==> src/rtl/vga_timing_ctrl.sv <==
// VGA raster timing generator: pixel-rate enable, horizontal/vertical phase FSMs,
// active-low syncs, active-area enables, active-pixel coordinates and frame-start pulse.
`timescale 1ns/1ps
module vga_timing_ctrl #(
  parameter int unsigned PX_DIV   = 4,
  parameter int unsigned H_ACTIVE = 640,
  parameter int unsigned H_FP     = 16,
  parameter int unsigned H_SYNC   = 96,
  parameter int unsigned H_BP     = 48,
  parameter int unsigned V_ACTIVE = 480,
  parameter int unsigned V_FP     = 10,
  parameter int unsigned V_SYNC   = 2,
  parameter int unsigned V_BP     = 33
) (
  input  logic       clk,
  input  logic       i_sclr,
  output logic       o_px_clk,
  output logic       o_hsync,
  output logic       o_vsync,
  output logic       o_haddr_en,
  output logic       o_vaddr_en,
  output logic [9:0] o_hidx,
  output logic [8:0] o_vidx,
  output logic       o_frame_start
);

  localparam int unsigned DivW = (PX_DIV > 1) ? $clog2(PX_DIV) : 1;
  localparam logic [DivW-1:0] DivLast = DivW'(PX_DIV - 1);

  // Last count value of each phase; counters restart at 0 on phase entry.
  localparam logic [9:0] HActLast  = 10'(H_ACTIVE - 1);
  localparam logic [9:0] HFpLast   = 10'(H_FP - 1);
  localparam logic [9:0] HSyncLast = 10'(H_SYNC - 1);
  localparam logic [9:0] HBpLast   = 10'(H_BP - 1);
  localparam logic [9:0] VActLast  = 10'(V_ACTIVE - 1);
  localparam logic [9:0] VFpLast   = 10'(V_FP - 1);
  localparam logic [9:0] VSyncLast = 10'(V_SYNC - 1);
  localparam logic [9:0] VBpLast   = 10'(V_BP - 1);

  typedef enum logic [1:0] {StAct, StFp, StSync, StBp} phase_e;

  logic [DivW-1:0] r_div;
  phase_e          r_h_state, w_h_state_d;
  phase_e          r_v_state, w_v_state_d;
  logic [9:0]      r_hcnt, w_hcnt_d;
  logic [9:0]      r_vcnt, w_vcnt_d;
  logic            w_tick;
  logic            w_line_end;
  logic            w_frame_wrap;
  logic            r_hsync, r_vsync, r_haddr_en, r_vaddr_en, r_frame_start;
  logic [9:0]      r_hidx;
  logic [8:0]      r_vidx;

  // Pixel-rate divider; clear overrides any pending wrap.
  always_ff @(posedge clk) begin
    if (i_sclr) begin
      r_div <= '0;
    end else if (r_div == DivLast) begin
      r_div <= '0;
    end else begin
      r_div <= r_div + DivW'(1);
    end
  end

  assign o_px_clk = (r_div == DivLast);
  assign w_tick   = o_px_clk;

  // Horizontal phase sequencing, advanced once per pixel tick.
  always_comb begin
    w_h_state_d = r_h_state;
    w_hcnt_d    = r_hcnt;
    w_line_end  = 1'b0;
    if (w_tick) begin
      w_hcnt_d = r_hcnt + 10'd1;
      case (r_h_state)
        StAct:  if (r_hcnt == HActLast)  begin w_h_state_d = StFp;   w_hcnt_d = '0; end
        StFp:   if (r_hcnt == HFpLast)   begin w_h_state_d = StSync; w_hcnt_d = '0; end
        StSync: if (r_hcnt == HSyncLast) begin w_h_state_d = StBp;   w_hcnt_d = '0; end
        StBp: begin
          if (r_hcnt == HBpLast) begin
            w_h_state_d = StAct;
            w_hcnt_d    = '0;
            w_line_end  = 1'b1;
          end
        end
        default: begin
          w_h_state_d = StAct;
          w_hcnt_d    = '0;
        end
      endcase
    end
  end

  // Vertical phase sequencing, advanced only at end of line.
  always_comb begin
    w_v_state_d  = r_v_state;
    w_vcnt_d     = r_vcnt;
    w_frame_wrap = 1'b0;
    if (w_line_end) begin
      w_vcnt_d = r_vcnt + 10'd1;
      case (r_v_state)
        StAct:  if (r_vcnt == VActLast)  begin w_v_state_d = StFp;   w_vcnt_d = '0; end
        StFp:   if (r_vcnt == VFpLast)   begin w_v_state_d = StSync; w_vcnt_d = '0; end
        StSync: if (r_vcnt == VSyncLast) begin w_v_state_d = StBp;   w_vcnt_d = '0; end
        StBp: begin
          if (r_vcnt == VBpLast) begin
            w_v_state_d  = StAct;
            w_vcnt_d     = '0;
            w_frame_wrap = 1'b1;
          end
        end
        default: begin
          w_v_state_d = StAct;
          w_vcnt_d    = '0;
        end
      endcase
    end
  end

  // State and output registers; outputs are decoded from next state so they land
  // on the same edge as the state change.
  always_ff @(posedge clk) begin
    if (i_sclr) begin
      r_h_state     <= StAct;
      r_v_state     <= StAct;
      r_hcnt        <= '0;
      r_vcnt        <= '0;
      r_hsync       <= 1'b1;
      r_vsync       <= 1'b1;
      r_haddr_en    <= 1'b1;
      r_vaddr_en    <= 1'b1;
      r_hidx        <= '0;
      r_vidx        <= '0;
      r_frame_start <= 1'b0;
    end else begin
      r_h_state     <= w_h_state_d;
      r_v_state     <= w_v_state_d;
      r_hcnt        <= w_hcnt_d;
      r_vcnt        <= w_vcnt_d;
      r_hsync       <= (w_h_state_d != StSync);
      r_vsync       <= (w_v_state_d != StSync);
      r_haddr_en    <= (w_h_state_d == StAct);
      r_vaddr_en    <= (w_v_state_d == StAct);
      r_hidx        <= (w_h_state_d == StAct) ? w_hcnt_d : 10'd0;
      r_vidx        <= (w_v_state_d == StAct) ? w_vcnt_d[8:0] : 9'd0;
      r_frame_start <= w_frame_wrap;
    end
  end

  assign o_hsync       = r_hsync;
  assign o_vsync       = r_vsync;
  assign o_haddr_en    = r_haddr_en;
  assign o_vaddr_en    = r_vaddr_en;
  assign o_hidx        = r_hidx;
  assign o_vidx        = r_vidx;
  assign o_frame_start = r_frame_start;

endmodule

==> config.mk <==
export PLATFORM = ihp-sg13g2
export DESIGN_NAME = vga_timing_ctrl
export DESIGN_NICKNAME = d
export VERILOG_FILES = /design/src/rtl/vga_timing_ctrl.sv
export SDC_FILE = /design/constraint.sdc
export NUM_CORES = 1
export LEC_CHECK = 0
export ABC_AREA = 0
export ABC_CLOCK_PERIOD_IN_PS = 1450
export BUFFER_PORTS_ARGS = -buffer_cell sg13g2_buf_2
export CORE_UTILIZATION = 58
export CTS_CLUSTER_SIZE = 8
export DETAILED_ROUTE_END_ITERATION = 8
export PLACE_DENSITY_LB_ADDON = 0.3
export SLEW_MARGIN = 20
export SYNTH_ARGS = -nofsm -noshare
export SYNTH_HDL_FRONTEND = slang
export SYNTH_SLANG_ARGS = --single-unit
==> constraint.sdc <==
create_clock -name clk -period 1.45 [get_ports clk]
set_input_delay 0 -clock clk [delete_from_list [all_inputs] [get_ports clk]]
set_output_delay 0 -clock clk [all_outputs]
set_load 0.01 [all_outputs]
# Word-level counts from Yosys, hierarchy flattened
# Index checks and enable logic that the tools add are counted.
# Widths: inputs -> output; s select.
dict set report word_totals {
  out_inout_bits 25
  elab_cells 73
  inputBits 2
  register_bits 50
}
dict set report op_classes {
  n_addsub 3
  n_bitwise 4
  reduce_logical 8
  n_eq_ne 17
  mux 28
}
# operator count
set ops {}
lappend ops {{$mux 10} 9}
lappend ops {{$pmux 10 s4} 2}
lappend ops {{$add 10x1->10 const B} 2}
lappend ops {{$eq 10x4->1 const B} 2}
lappend ops {{$eq 10x6->1 const B} 2}
lappend ops {{$mux 2} 10}
lappend ops {{$pmux 2 s4} 2}
lappend ops {{$eq 10x1->1 const B} 1}
lappend ops {{$eq 10x10->1 const B} 1}
lappend ops {{$eq 10x7->1 const B} 1}
lappend ops {{$eq 10x9->1 const B} 1}
lappend ops {{$eq 2x2->1 const B} 5}
lappend ops {{$mux 9} 1}
lappend ops {{$logic_not 2->1} 4}
lappend ops {{$reduce_or 2->1} 3}
lappend ops {{$eq 2x1->1 const B} 2}
lappend ops {{$mux 1} 4}
lappend ops {{$ne 2x2->1 const B} 2}
lappend ops {{$not 1->1} 4}
lappend ops {{$reduce_or 3->1} 1}
lappend ops {{$add 2x1->2 const B} 1}

# Depth between registers and ports, before layout
# Gate-level depths: netlist (run 1).
dict set report logic_depth {
  ltp_word 8
  ltp_mapped 8
  depth_no_buf 6
}

# Least setup slack after synthesis (run 1)
# Ideal clock, no wire load.
dict set report synth_path {
  path_type {flip-flop to flip-flop}
  startpoint {reg r_hcnt[0]}
  endpoint {reg r_vidx[5], in the netlist o_vidx[5]}
  arrival_time_ns 1.195
  synth_period_minus_slack_ns 1.326
  path_stages_with_launch 8
  path_buffers 1
  setup_slack_ns 0.124
  t_required_ns 1.320
  setup_time_ns 0.130
  cell_sequence {dfrbpq_1 > nand4_1 > nor2_2 > nand3_1 > buf_4 > o21ai_1 > nand3_1 > nor3_1}
}
dict set report synth_via {
  elab_chain_cells 8
  word_cells_on_any_way 9
  classes_between {eq/ne: 1; mux: 5; bitwise: 1; reduce/logical: 2}
}
# element line_no
set synth_rtl {}
lappend synth_rtl {{start: declaration} 45} ;# logic [9:0] r_hcnt, w_hcnt_d;
lappend synth_rtl {{start signal: assignment} 138} ;# r_hcnt <= w_hcnt_d;
lappend synth_rtl {{$eq 10x6->1 (*)} 80} ;# if (r_hcnt == HBpLast) begin
lappend synth_rtl {{$mux 1 (*)} 80}
lappend synth_rtl {{$mux 1 (*)} 75} ;# case (r_h_state)
lappend synth_rtl {{$mux 1 (*)} 73} ;# if (w_tick) begin
lappend synth_rtl {{$mux 2} 99} ;# if (w_line_end) begin
lappend synth_rtl {{$logic_not 2->1} 145} ;# r_vidx <= (w_v_state_d == StAct) ? w_vcnt_d[8:0] : 9'd0;
lappend synth_rtl {{$not 1->1 (no line)} --}
lappend synth_rtl {{$reduce_or 2->1 (no line)} --}
lappend synth_rtl {{end signal: assignment} 145}
lappend synth_rtl {{end: declaration} 52} ;# logic [8:0] r_vidx;
# Every way passes the cells marked *; elsewhere a longest branch is shown, timed or not.
# A chain may end at the register's enable or synchronous reset.

# Worst setup path after layout (run 1)
dict set report layout_path {
  startpoint {reg r_div[0]}
  endpoint {reg r_vidx[1], in the netlist o_vidx[1]}
}
dict set report layout_via {
  elab_chain_cells 6
  word_cells_on_any_way 7
  classes_between {eq/ne: 1; mux: 3; bitwise: 1; reduce/logical: 2}
}
# element line_no
set layout_rtl {}
lappend layout_rtl {{start: declaration} 42} ;# logic [DivW-1:0] r_div;
lappend layout_rtl {{start signal: assignment} 61} ;# r_div <= r_div + DivW'(1);
lappend layout_rtl {{$eq 2x2->1 (*)} 65} ;# assign o_px_clk = (r_div == DivLast);
lappend layout_rtl {{$mux 1 (*)} 73}
lappend layout_rtl {{$mux 2} 99}
lappend layout_rtl {{$logic_not 2->1} 145}
lappend layout_rtl {{$not 1->1 (no line)} --}
lappend layout_rtl {{$reduce_or 2->1 (no line)} --}
# Marks and branches as above.

==> impl_metrics.json, run 1 <==
{
  "outcome": "completed",
  "num_vias": 1972,
  "fillerInstances": 315,
  "fmax_mhz": 723.7,
  "syn_avg_cell_area_um2": 17.34,
  "ys_top_cells_by_count": "50 x dfrbpq_1, 27 x nor2_1, 20 x nand2_1, 15 x nor2b_1, 15 x nor3_1",
  "port_buffers": 26,
  "area_growth_pct": 24.19,
  "final_area_um2": 5383,
  "multiInputGateArea_um2": 1793,
  "place_inst": 345,
  "seq_area_frac_synth_pct": 56.51,
  "relSlewSlack_pct": 91.05,
  "cpMaxStageDelayCell": "dfrbpq_1",
  "clk_latency_ps": 240,
  "timing_worst_setup_path_type": "reg -> reg",
  "hold_depth": 3,
  "hpwl_um": 5411,
  "power_w": 0.002464,
  "seqCellArea_um2": 2453,
  "dr.pass1.iters": 4,
  "hold_violations": 0,
  "drive_gt1_share_pct": 15.72,
  "dr_wl_metal4_um": 192,
  "final_cell_count_no_fill": 369,
  "worstPathRequired_ps": 1550,
  "h-tree-depth": 3,
  "totalWireLength_um": 7161,
  "vias_per_cell": 5.344,
  "path_max_fanout": 6,
  "dieArea_um2": 14750,
  "path_clk_slew_ps": 50,
  "critPathMaxStageDelay_ps": 220,
  "path_cells": "nand4_1 > nor2_2 > nand3_1 > o21ai_1 > buf_2 > nand2_2 > nor3_1",
  "n_tap_cell": 0,
  "chipWidth_um": 121.5,
  "grt_usage_pct": 7.109,
  "worstMarginPinSlew_ps": 224.5,
  "yosys.area.top_type_share_pct": 56.51,
  "clock-root-buffer": "buf_4",
  "cp-start-kind": "register",
  "setup_viol": 0,
  "p_leak_nw": 136.1,
  "synth_cells": 250,
  "drv_slew": 0,
  "place.gp.congestion": 0.4780,
  "end_kind": "register",
  "critPathArrivalTime_ps": 1480,
  "maxCapViolCount": 0,
  "reg2reg_depth": 7,
  "fin_crit_sh_pct": 95.29,
  "layout_min_cycle_time_ps": 1382,
  "grt_pass1_vias": 1987,
  "dpl_cell_area_um2": 5049,
  "drv_fanout": 0,
  "nets": 367,
  "power_density_nw_per_um2": 457.8,
  "fin_tns_setup_ps": 0,
  "synth.cell_area_um2": 4335,
  "dr_wl_metal3_um": 3130,
  "grt_pass1_wl_um": 11560,
  "synth_area_leader_cell": "dfrbpq_1",
  "grt_max_degree": 9,
  "gr-total-overflow": 0,
  "clock_path_buffers": 2,
  "irDropWorstVdd_v": 0.004743,
  "cts_buffers": 9,
  "min_path_type": "in -> reg",
  "drtIter0Drc": 142,
  "synthTopCellsByArea": "dfrbpq_1 57%, nor2_1 4.5%, nand2_1 3.3%",
  "cts_tree": "done",
  "yosysWarnings": 1,
  "yosysMostFrequentCell": "dfrbpq_1",
  "yosys_register_bits": 50,
  "ant_nets": 0,
  "core-area_um2": 7145,
  "grt_antenna_before_repair": 0,
  "dieHeight_um": 121.5,
  "drc": 0,
  "finClkSkew_ps": 5.120,
  "cts_sinks": 50,
  "antenna_cells": 0,
  "drt-wirelength-per-cell_um": 19.41,
  "wl_metal2_um": 3839,
  "synth.distinct_cells": 31,
  "synth-main-ff-cell": "dfrbpq_1",
  "pin_count": 27,
  "start_util_pct": 60.67,
  "num_rows": 22
}
## layer usage
metal	up-vias	share of wire, %	global-route usage [%]
Metal5	-	0	0
Metal2	832	54	18.32
Metal1	1091	-	-
Metal4	0	2.7	0
Metal3	49	44	10.97
## worst paths after layout
check | startpoint | to | slack (ps)
max | r_div[0] | o_vidx[1] | 70
min | i_sclr | r_h_state[0] | 300
max reg2reg | r_div[0] | o_vidx[1] | 70
min reg2reg | r_div[0] | r_div[0] | 320
## cell type report
type,count,area share (%)
tie,50,6.741
sequential,50,45.57
inverter,13,1.314
clock buffer,9,2.427
timing repair buffer,64,10.04
multi-input combinational,177,33.30
clock inverter,6,0.6067
## timing repair
action | in CTS | in global routing
resized for setup | 0 | 15
setup buffers | 3 | 5
hold buffers | 1 | 0
endpoints found under the hold margin | 5 | 0
setup endpoints to repair | 8 | 24
pin swaps | 1 | 11
gates cloned | 0 | 0
## power breakdown
group | internal (W) | switching (W)
clock | 0.000241 | 0.000294
sequential | 0.00186 | 0.00000553
combinational | 0.0000199 | 0.0000462
## cells by family (layout without fill, tap and decap cells)
logic type	Yosys count	in the layout	share of synthesized area, %
simple gates	134	134	28.84
mux	1	1	0.4186
other cells	1	50	0.1674
buf+inv	22	92	3.684
flops	50	50	56.51
compound gates	32	32	7.031
xor+xnor	10	10	3.349
## per-stage QoR
stage                     hold slack [ps]  worst slack, ps  util, %
after floorplan                     67.95            124.1        -
after global placement              181.9            1.510    70.67
after detailed placement            186.8           -5.464    70.67
after CTS                           292.4           -5.686    73.51
after global routing                300.7           -25.89    75.34
final                               298.5            68.31    75.34
## worst max-delay path, delay by kind of cell, from the launching register on
family                 cells  cell delay [ps]
flip-flops                 1              220
AO/OA/AOI/OAI              1              170
buffers and inverters      1              130
AND/OR/NAND/NOR            5              720
## state kept, by name, indices dropped and copies added, names as in the netlist, 2 cells and up
signal and flops:
o_hidx 10, o_vidx 9, r_div 2, r_h_state 2, r_hcnt 10, r_v_state 2
r_vcnt 10
## cells in the final DEF (no fill, tap or decap), types with 11 or more instances in the layout
cell and count:
buf_4 11, dfrbpq_1 48, nor2b_1 15, o21ai_1 13, inv_1 19, tiehi 50, buf_1 32, buf_2 29
nor3_1 12, a21oi_1 13, nor2_1 27, nand2_1 18, nand4_1 11
(Power assumes the default switching activity.)
==> inputs of run 2 (changes only) <==
--- a/config.mk
+++ b/config.mk
@@ -7,10 +7,10 @@
 export LEC_CHECK = 0
 export ABC_AREA = 0
 export ABC_CLOCK_PERIOD_IN_PS = 1450
-export BUFFER_PORTS_ARGS = -buffer_cell sg13g2_buf_2
-export CORE_UTILIZATION = 58
+export CORE_UTILIZATION = 61
 export CTS_CLUSTER_SIZE = 8
 export DETAILED_ROUTE_END_ITERATION = 8
+export DONT_BUFFER_PORTS = 1
 export PLACE_DENSITY_LB_ADDON = 0.3
 export SLEW_MARGIN = 20
 export SYNTH_ARGS = -nofsm -noshare
==> impl_metrics.json, run 2 (synthesis results as in run 1) <==
{
  "outcome": "completed",
  "cts_tree": "done",
  "gr-total-overflow": 0,
  "clk_latency_ps": 230,
  "final_common_cell": "tiehi",
  "final_cell_mix": "50 x tiehi, 46 x dfrbpq_1, 27 x nor2_1, 26 x buf_1",
  "drv_slew": 0,
  "path_clk_slew_ps": 50,
  "port_buffers": 0,
  "num_rows": 21,
  "grt_usage_pct": 6.946,
  "fmax_mhz": 728.0,
  "power_w": 0.002447,
  "layout_min_cycle_time_ps": 1374,
  "ant_nets": 0,
  "num_vias": 1932,
  "chipWidth_um": 119.3,
  "cts_buffers": 9,
  "worst_slack_ps": 76.33,
  "h-tree-depth": 3,
  "antenna_cells": 0,
  "power_density_nw_per_um2": 483.1,
  "hold_violations": 0,
  "dieHeight_um": 119.3,
  "drive_gt1_share_pct": 8.929,
  "irDropWorstVdd_v": 0.003859,
  "drt-wirelength-per-cell_um": 20.44,
  "dpl_cell_area_um2": 4741,
  "dieArea_um2": 14230,
  "path_max_fanout": 6,
  "finClkSkew_ps": 2.998,
  "place.gp.congestion": 0.4786,
  "grt_pass1_wl_um": 10950,
  "worstPathRequired_ps": 1550,
  "rsz0062_at_grt": "yes",
  "cpMostUsedCell": "nand3_1",
  "totalWireLength_um": 6867,
  "relSlewSlack_pct": 90.41,
  "rrSetupSlack_ps": 80,
  "area_growth_pct": 16.87,
  "place_ws_ps": 32.96,
  "hold-worst-slack_ps": 278.6,
  "n_tap_cell": 0,
  "start_util_pct": 65.01,
  "vias_per_cell": 5.750,
  "cts_sinks": 50,
  "critPathMaxStageDelay_ps": 220,
  "grt_max_degree": 31,
  "critPathArrivalTime_ps": 1470,
  "cpMaxStageDelayCell": "or3_2",
  "path_cells": "or3_2 > nor3_2 > nand3_1 > o21ai_1 > buf_1 > nand3_1 > nor3_1",
  "clock_path_buffers": 2,
  "timing_worst_setup_path_type": "reg -> reg",
  "grt_pass1_vias": 1867,
  "maxCapViolCount": 0,
  "min_path_type": "reg -> reg",
  "nets": 334,
  "place_inst": 309,
  "cp-start-kind": "register",
  "fin_crit_sh_pct": 94.74,
  "drc": 0,
  "final_area_um2": 5066,
  "drtIter0Drc": 109,
  "worstMarginPinSlew_ps": 240.4,
  "drv_fanout": 0,
  "dr.pass1.iters": 4,
  "final_cell_count_no_fill": 336,
  "core-area_um2": 6668,
  "pin_count": 27,
  "p_leak_nw": 121.9,
  "end_kind": "register",
  "grt_antenna_before_repair": 0,
  "clock-root-buffer": "buf_4",
  "hpwl_um": 4911,
  "setup_viol": 0,
  "fillerInstances": 301
}
## run 2: changes by cell type in the layout (fill, tap and decap cells not counted), moves of 2 or more
cell      before  now
buf_1         32   26
nor3_2         4    2
nor3_1        12   14
dfrbpq_1      48   46
dfrbpq_2       2    4
buf_2         29    3
## run 2: layout make-up
| cell class | instances | area, um2 | area share, % |
|---|---|---|---|
| Tie cell | 50 | 362.9 | 7.163 |
| Inverter | 13 | 70.76 | 1.397 |
| Clock buffer | 9 | 130.6 | 2.579 |
| Multi-Input combinational cell | 177 | 1765 | 34.85 |
| Timing Repair Buffer | 31 | 246.8 | 4.871 |
| Clock inverter | 6 | 32.66 | 0.6447 |
| Sequential cell | 50 | 2457 | 48.50 |
## run 2: layer usage
layer	track usage (%)	up-vias	share of wire [%]	wire [um]
Metal5	0	-	0	0
Metal4	0	0	3.6	248
Metal3	11.21	61	46	3130
Metal2	17.28	842	51	3488
Metal1	-	1029	-	-
## run 2: worst paths after layout
kind,start,end,depth (start not counted)
max,r_hcnt[9],o_vidx[5],7
min,r_div[0],r_div[0],1
max reg2reg,r_hcnt[9],o_vidx[5],7
min reg2reg,r_div[0],r_div[0],1
## run 2: per-stage QoR
step                      TNS, ps  utilization (%)
after floorplan                 0                -
after global placement          0            71.10
after detailed placement        0            71.10
after CTS                       0            73.80
after global routing       -137.7            75.97
final                           0            75.97
## run 2: what timing repair did
item	CTS	global route
hold buffers	1	0
setup buffers	0	6
hold endpoints to repair	49	0
resized for setup	0	15
setup endpoints to repair	0	19
## run 2: worst max-delay path: cells and delay by family, from the launching register on
family	cells	cell delay (ps)
flip-flops	1	210
AND/OR/NAND/NOR	5	770
AO/OA/AOI/OAI	1	150
buffers and inverters	1	110
## run 2: report_power, final
group | internal, W | total (W) | switching (W)
clock network | 0.000241 | 0.000520 | 0.000279
logic | 0.0000171 | 0.0000614 | 0.0000443
registers | 0.00186 | 0.00187 | 0.00000673
total | 0.00212 | 0.00245 | 0.000330
==> inputs of run 3 (changes only) <==
--- a/config.mk
+++ b/config.mk
@@ -12,6 +12,7 @@
 export DETAILED_ROUTE_END_ITERATION = 8
 export DONT_BUFFER_PORTS = 1
 export PLACE_DENSITY_LB_ADDON = 0.3
+export SETUP_SLACK_MARGIN = 0.5
 export SLEW_MARGIN = 20
 export SYNTH_ARGS = -nofsm -noshare
 export SYNTH_HDL_FRONTEND = slang
==> impl_metrics.json, run 3 (synthesis results as in run 1) <==
{
  "outcome": "complete, but fails checks",
  "violations": "setup timing",
  "dieHeight_um": 119.3,
  "dpl_cell_area_um2": 4852,
  "path_cells": "buf_1 > nor2b_1 > nand4_1 > buf_1 > nand2_1 > nand4_1 > buf_1 > a21oi_2 > nor3_2",
  "grt_usage_pct": 9.168,
  "critPathArrivalTime_ps": 1620,
  "h-tree-depth": 3,
  "num_vias": 2585,
  "clock_path_buffers": 2,
  "power_density_nw_per_um2": 428.7,
  "critPathBufInv": 3,
  "timing_worst_setup_path_type": "reg -> reg",
  "worstPathRequired_ps": 1590,
  "ant_nets": 0,
  "finClkSkew_ps": 16.04,
  "area_growth_pct": 36.58,
  "clock-root-buffer": "buf_4",
  "hold_violations": 0,
  "cts_tree": "done",
  "drtIter0Drc": 386,
  "start_util_pct": 65.01,
  "worstReg2RegStart": "r_vcnt[7]",
  "end_kind": "register",
  "rsz0062_at_grt": "yes",
  "seqCellArea_um2": 2475,
  "hold_depth": 3,
  "layout_min_cycle_time_ps": 1478,
  "grt_pass1_wl_um": 14060,
  "hold-worst-slack_ps": 331.2,
  "critPathMaxStageDelay_ps": 230,
  "irDropWorstVdd_v": 0.003988,
  "final_common_cell": "buf_1",
  "dieArea_um2": 14230,
  "cts_buffers": 9,
  "fmax_mhz": 676.7,
  "dr.pass1.iters": 5,
  "relSlewSlack_pct": 90.00,
  "place_inst": 313,
  "chipWidth_um": 119.3,
  "antenna_cells": 0,
  "cpMaxStageDelayCell": "nand4_1",
  "path_depth": 9,
  "drc": 0,
  "clk_latency_ps": 250,
  "worstMarginPinSlew_ps": 250.7,
  "r2r-end": "o_vidx[8]",
  "multiInputGateArea_um2": 2019,
  "rrSetupSlack_ps": -30,
  "path_max_fanout": 3,
  "worstSetupStartpoint": "r_vcnt[7]",
  "reg2reg_depth": 9,
  "crit_family": "simple AND/OR/NAND/NOR gates",
  "final_area_um2": 5920,
  "vias_per_cell": 6.578,
  "cts_sinks": 50,
  "num_rows": 21,
  "cp-endpoint": "o_vidx[8]",
  "path_clk_slew_ps": 60,
  "pin_count": 27,
  "totalWireLength_um": 11500,
  "final_cell_count_no_fill": 393,
  "hpwl_um": 5129,
  "final_cell_mix": "60 x buf_1, 50 x tiehi, 36 x dfrbpq_1, 20 x nor2_1",
  "gr-total-overflow": 0,
  "maxCapViolCount": 0,
  "place.gp.congestion": 0.4637,
  "worst_slack_ps": -27.73,
  "drv_fanout": 0,
  "drive_gt1_share_pct": 27.74,
  "grt_max_degree": 30,
  "n_tap_cell": 0,
  "drt-wirelength-per-cell_um": 29.27,
  "port_buffers": 0,
  "grt_antenna_before_repair": 0,
  "min_path_type": "in -> reg",
  "cp-start-kind": "register",
  "cpMostUsedCell": "buf_1",
  "setup_viol": 7,
  "core-area_um2": 6668,
  "fillerInstances": 166,
  "fin_crit_sh_pct": 101.9,
  "grt_pass1_vias": 2135,
  "drv_slew": 0,
  "p_leak_nw": 97.71,
  "nets": 390
}
==> run 3: layout make-up <==
class / count / area share (%)
timing repair buffer: 87 / 13.82
inverter: 13 / 1.257
clock buffer: 10 / 2.329
sequential: 50 / 41.80
tie: 50 / 6.129
multi-input combinational: 177 / 34.11
clock inverter: 6 / 0.5516
==> run 3: worst register-to-register path, stage by stage (launching register included) <==
cell and delay [ps]:
dfrbpq_2 210, buf_1 120, nor2b_1 150, nand4_1 230, buf_1 170, nand2_1 70, nand4_1 170, buf_1 120
a21oi_2 80, nor3_2 50
==> run 3: through the flow <==
step / power (W) / setup WS, ps / setup TNS, ps / util, %
after detailed placement: 0.001941 / 94.56 / 0 / 72.76
final: 0.002538 / -27.73 / -103.7 / 88.79
after global placement: 0.001939 / 129.4 / 0 / 72.76
after floorplan: 0.001939 / 172.1 / 0 / -
after CTS: 0.002504 / 201.3 / 0 / 84.05
after global routing: 0.002605 / -90.95 / -973.2 / 88.79
==> run 3: layer usage <==
| layer | part of all wire (%) | wire (um) | up-vias | global-route usage [%] |
|---|---|---|---|---|
| Metal2 | 43 | 4917 | 1123 | 25.30 |
| Metal3 | 37 | 4238 | 305 | 12.27 |
| Metal1 | - | - | 1139 | - |
| Metal4 | 20 | 2276 | 18 | 0.7989 |
| Metal5 | 0.60 | 69 | - | 0 |
==> run 3: how the worst min path moves through the flow <==
| stage | start | to | slack (ps) |
|---|---|---|---|
| finish | i_sclr | r_vcnt[0] | 330 |
| global route | i_sclr | r_vcnt[0] | 350 |
| CTS | r_vcnt[0] | r_vcnt[0] | 360 |
| detailed placement | i_sclr | r_h_state[0] | 70 |
| global placement | i_sclr | r_h_state[0] | 70 |
| floorplan | i_sclr | r_hcnt[9] | 70 |
==> run 3: power breakdown <==
| part | switching [W] | internal (W) | total [W] |
|---|---|---|---|
| Combinational | 0.0000686 | 0.0000397 | 0.000108 |
| Sequential | 0.00000519 | 0.00186 | 0.00186 |
| Clock | 0.000317 | 0.000249 | 0.000566 |
==> run 3: timing repair <==
action,4_1_cts,5_1_grt
endpoints found under the setup margin,45,47
pin swaps,31,23
gates resized for setup,50,31
hold buffers,2,0
setup buffers,41,16
endpoints found under the hold margin,45,0
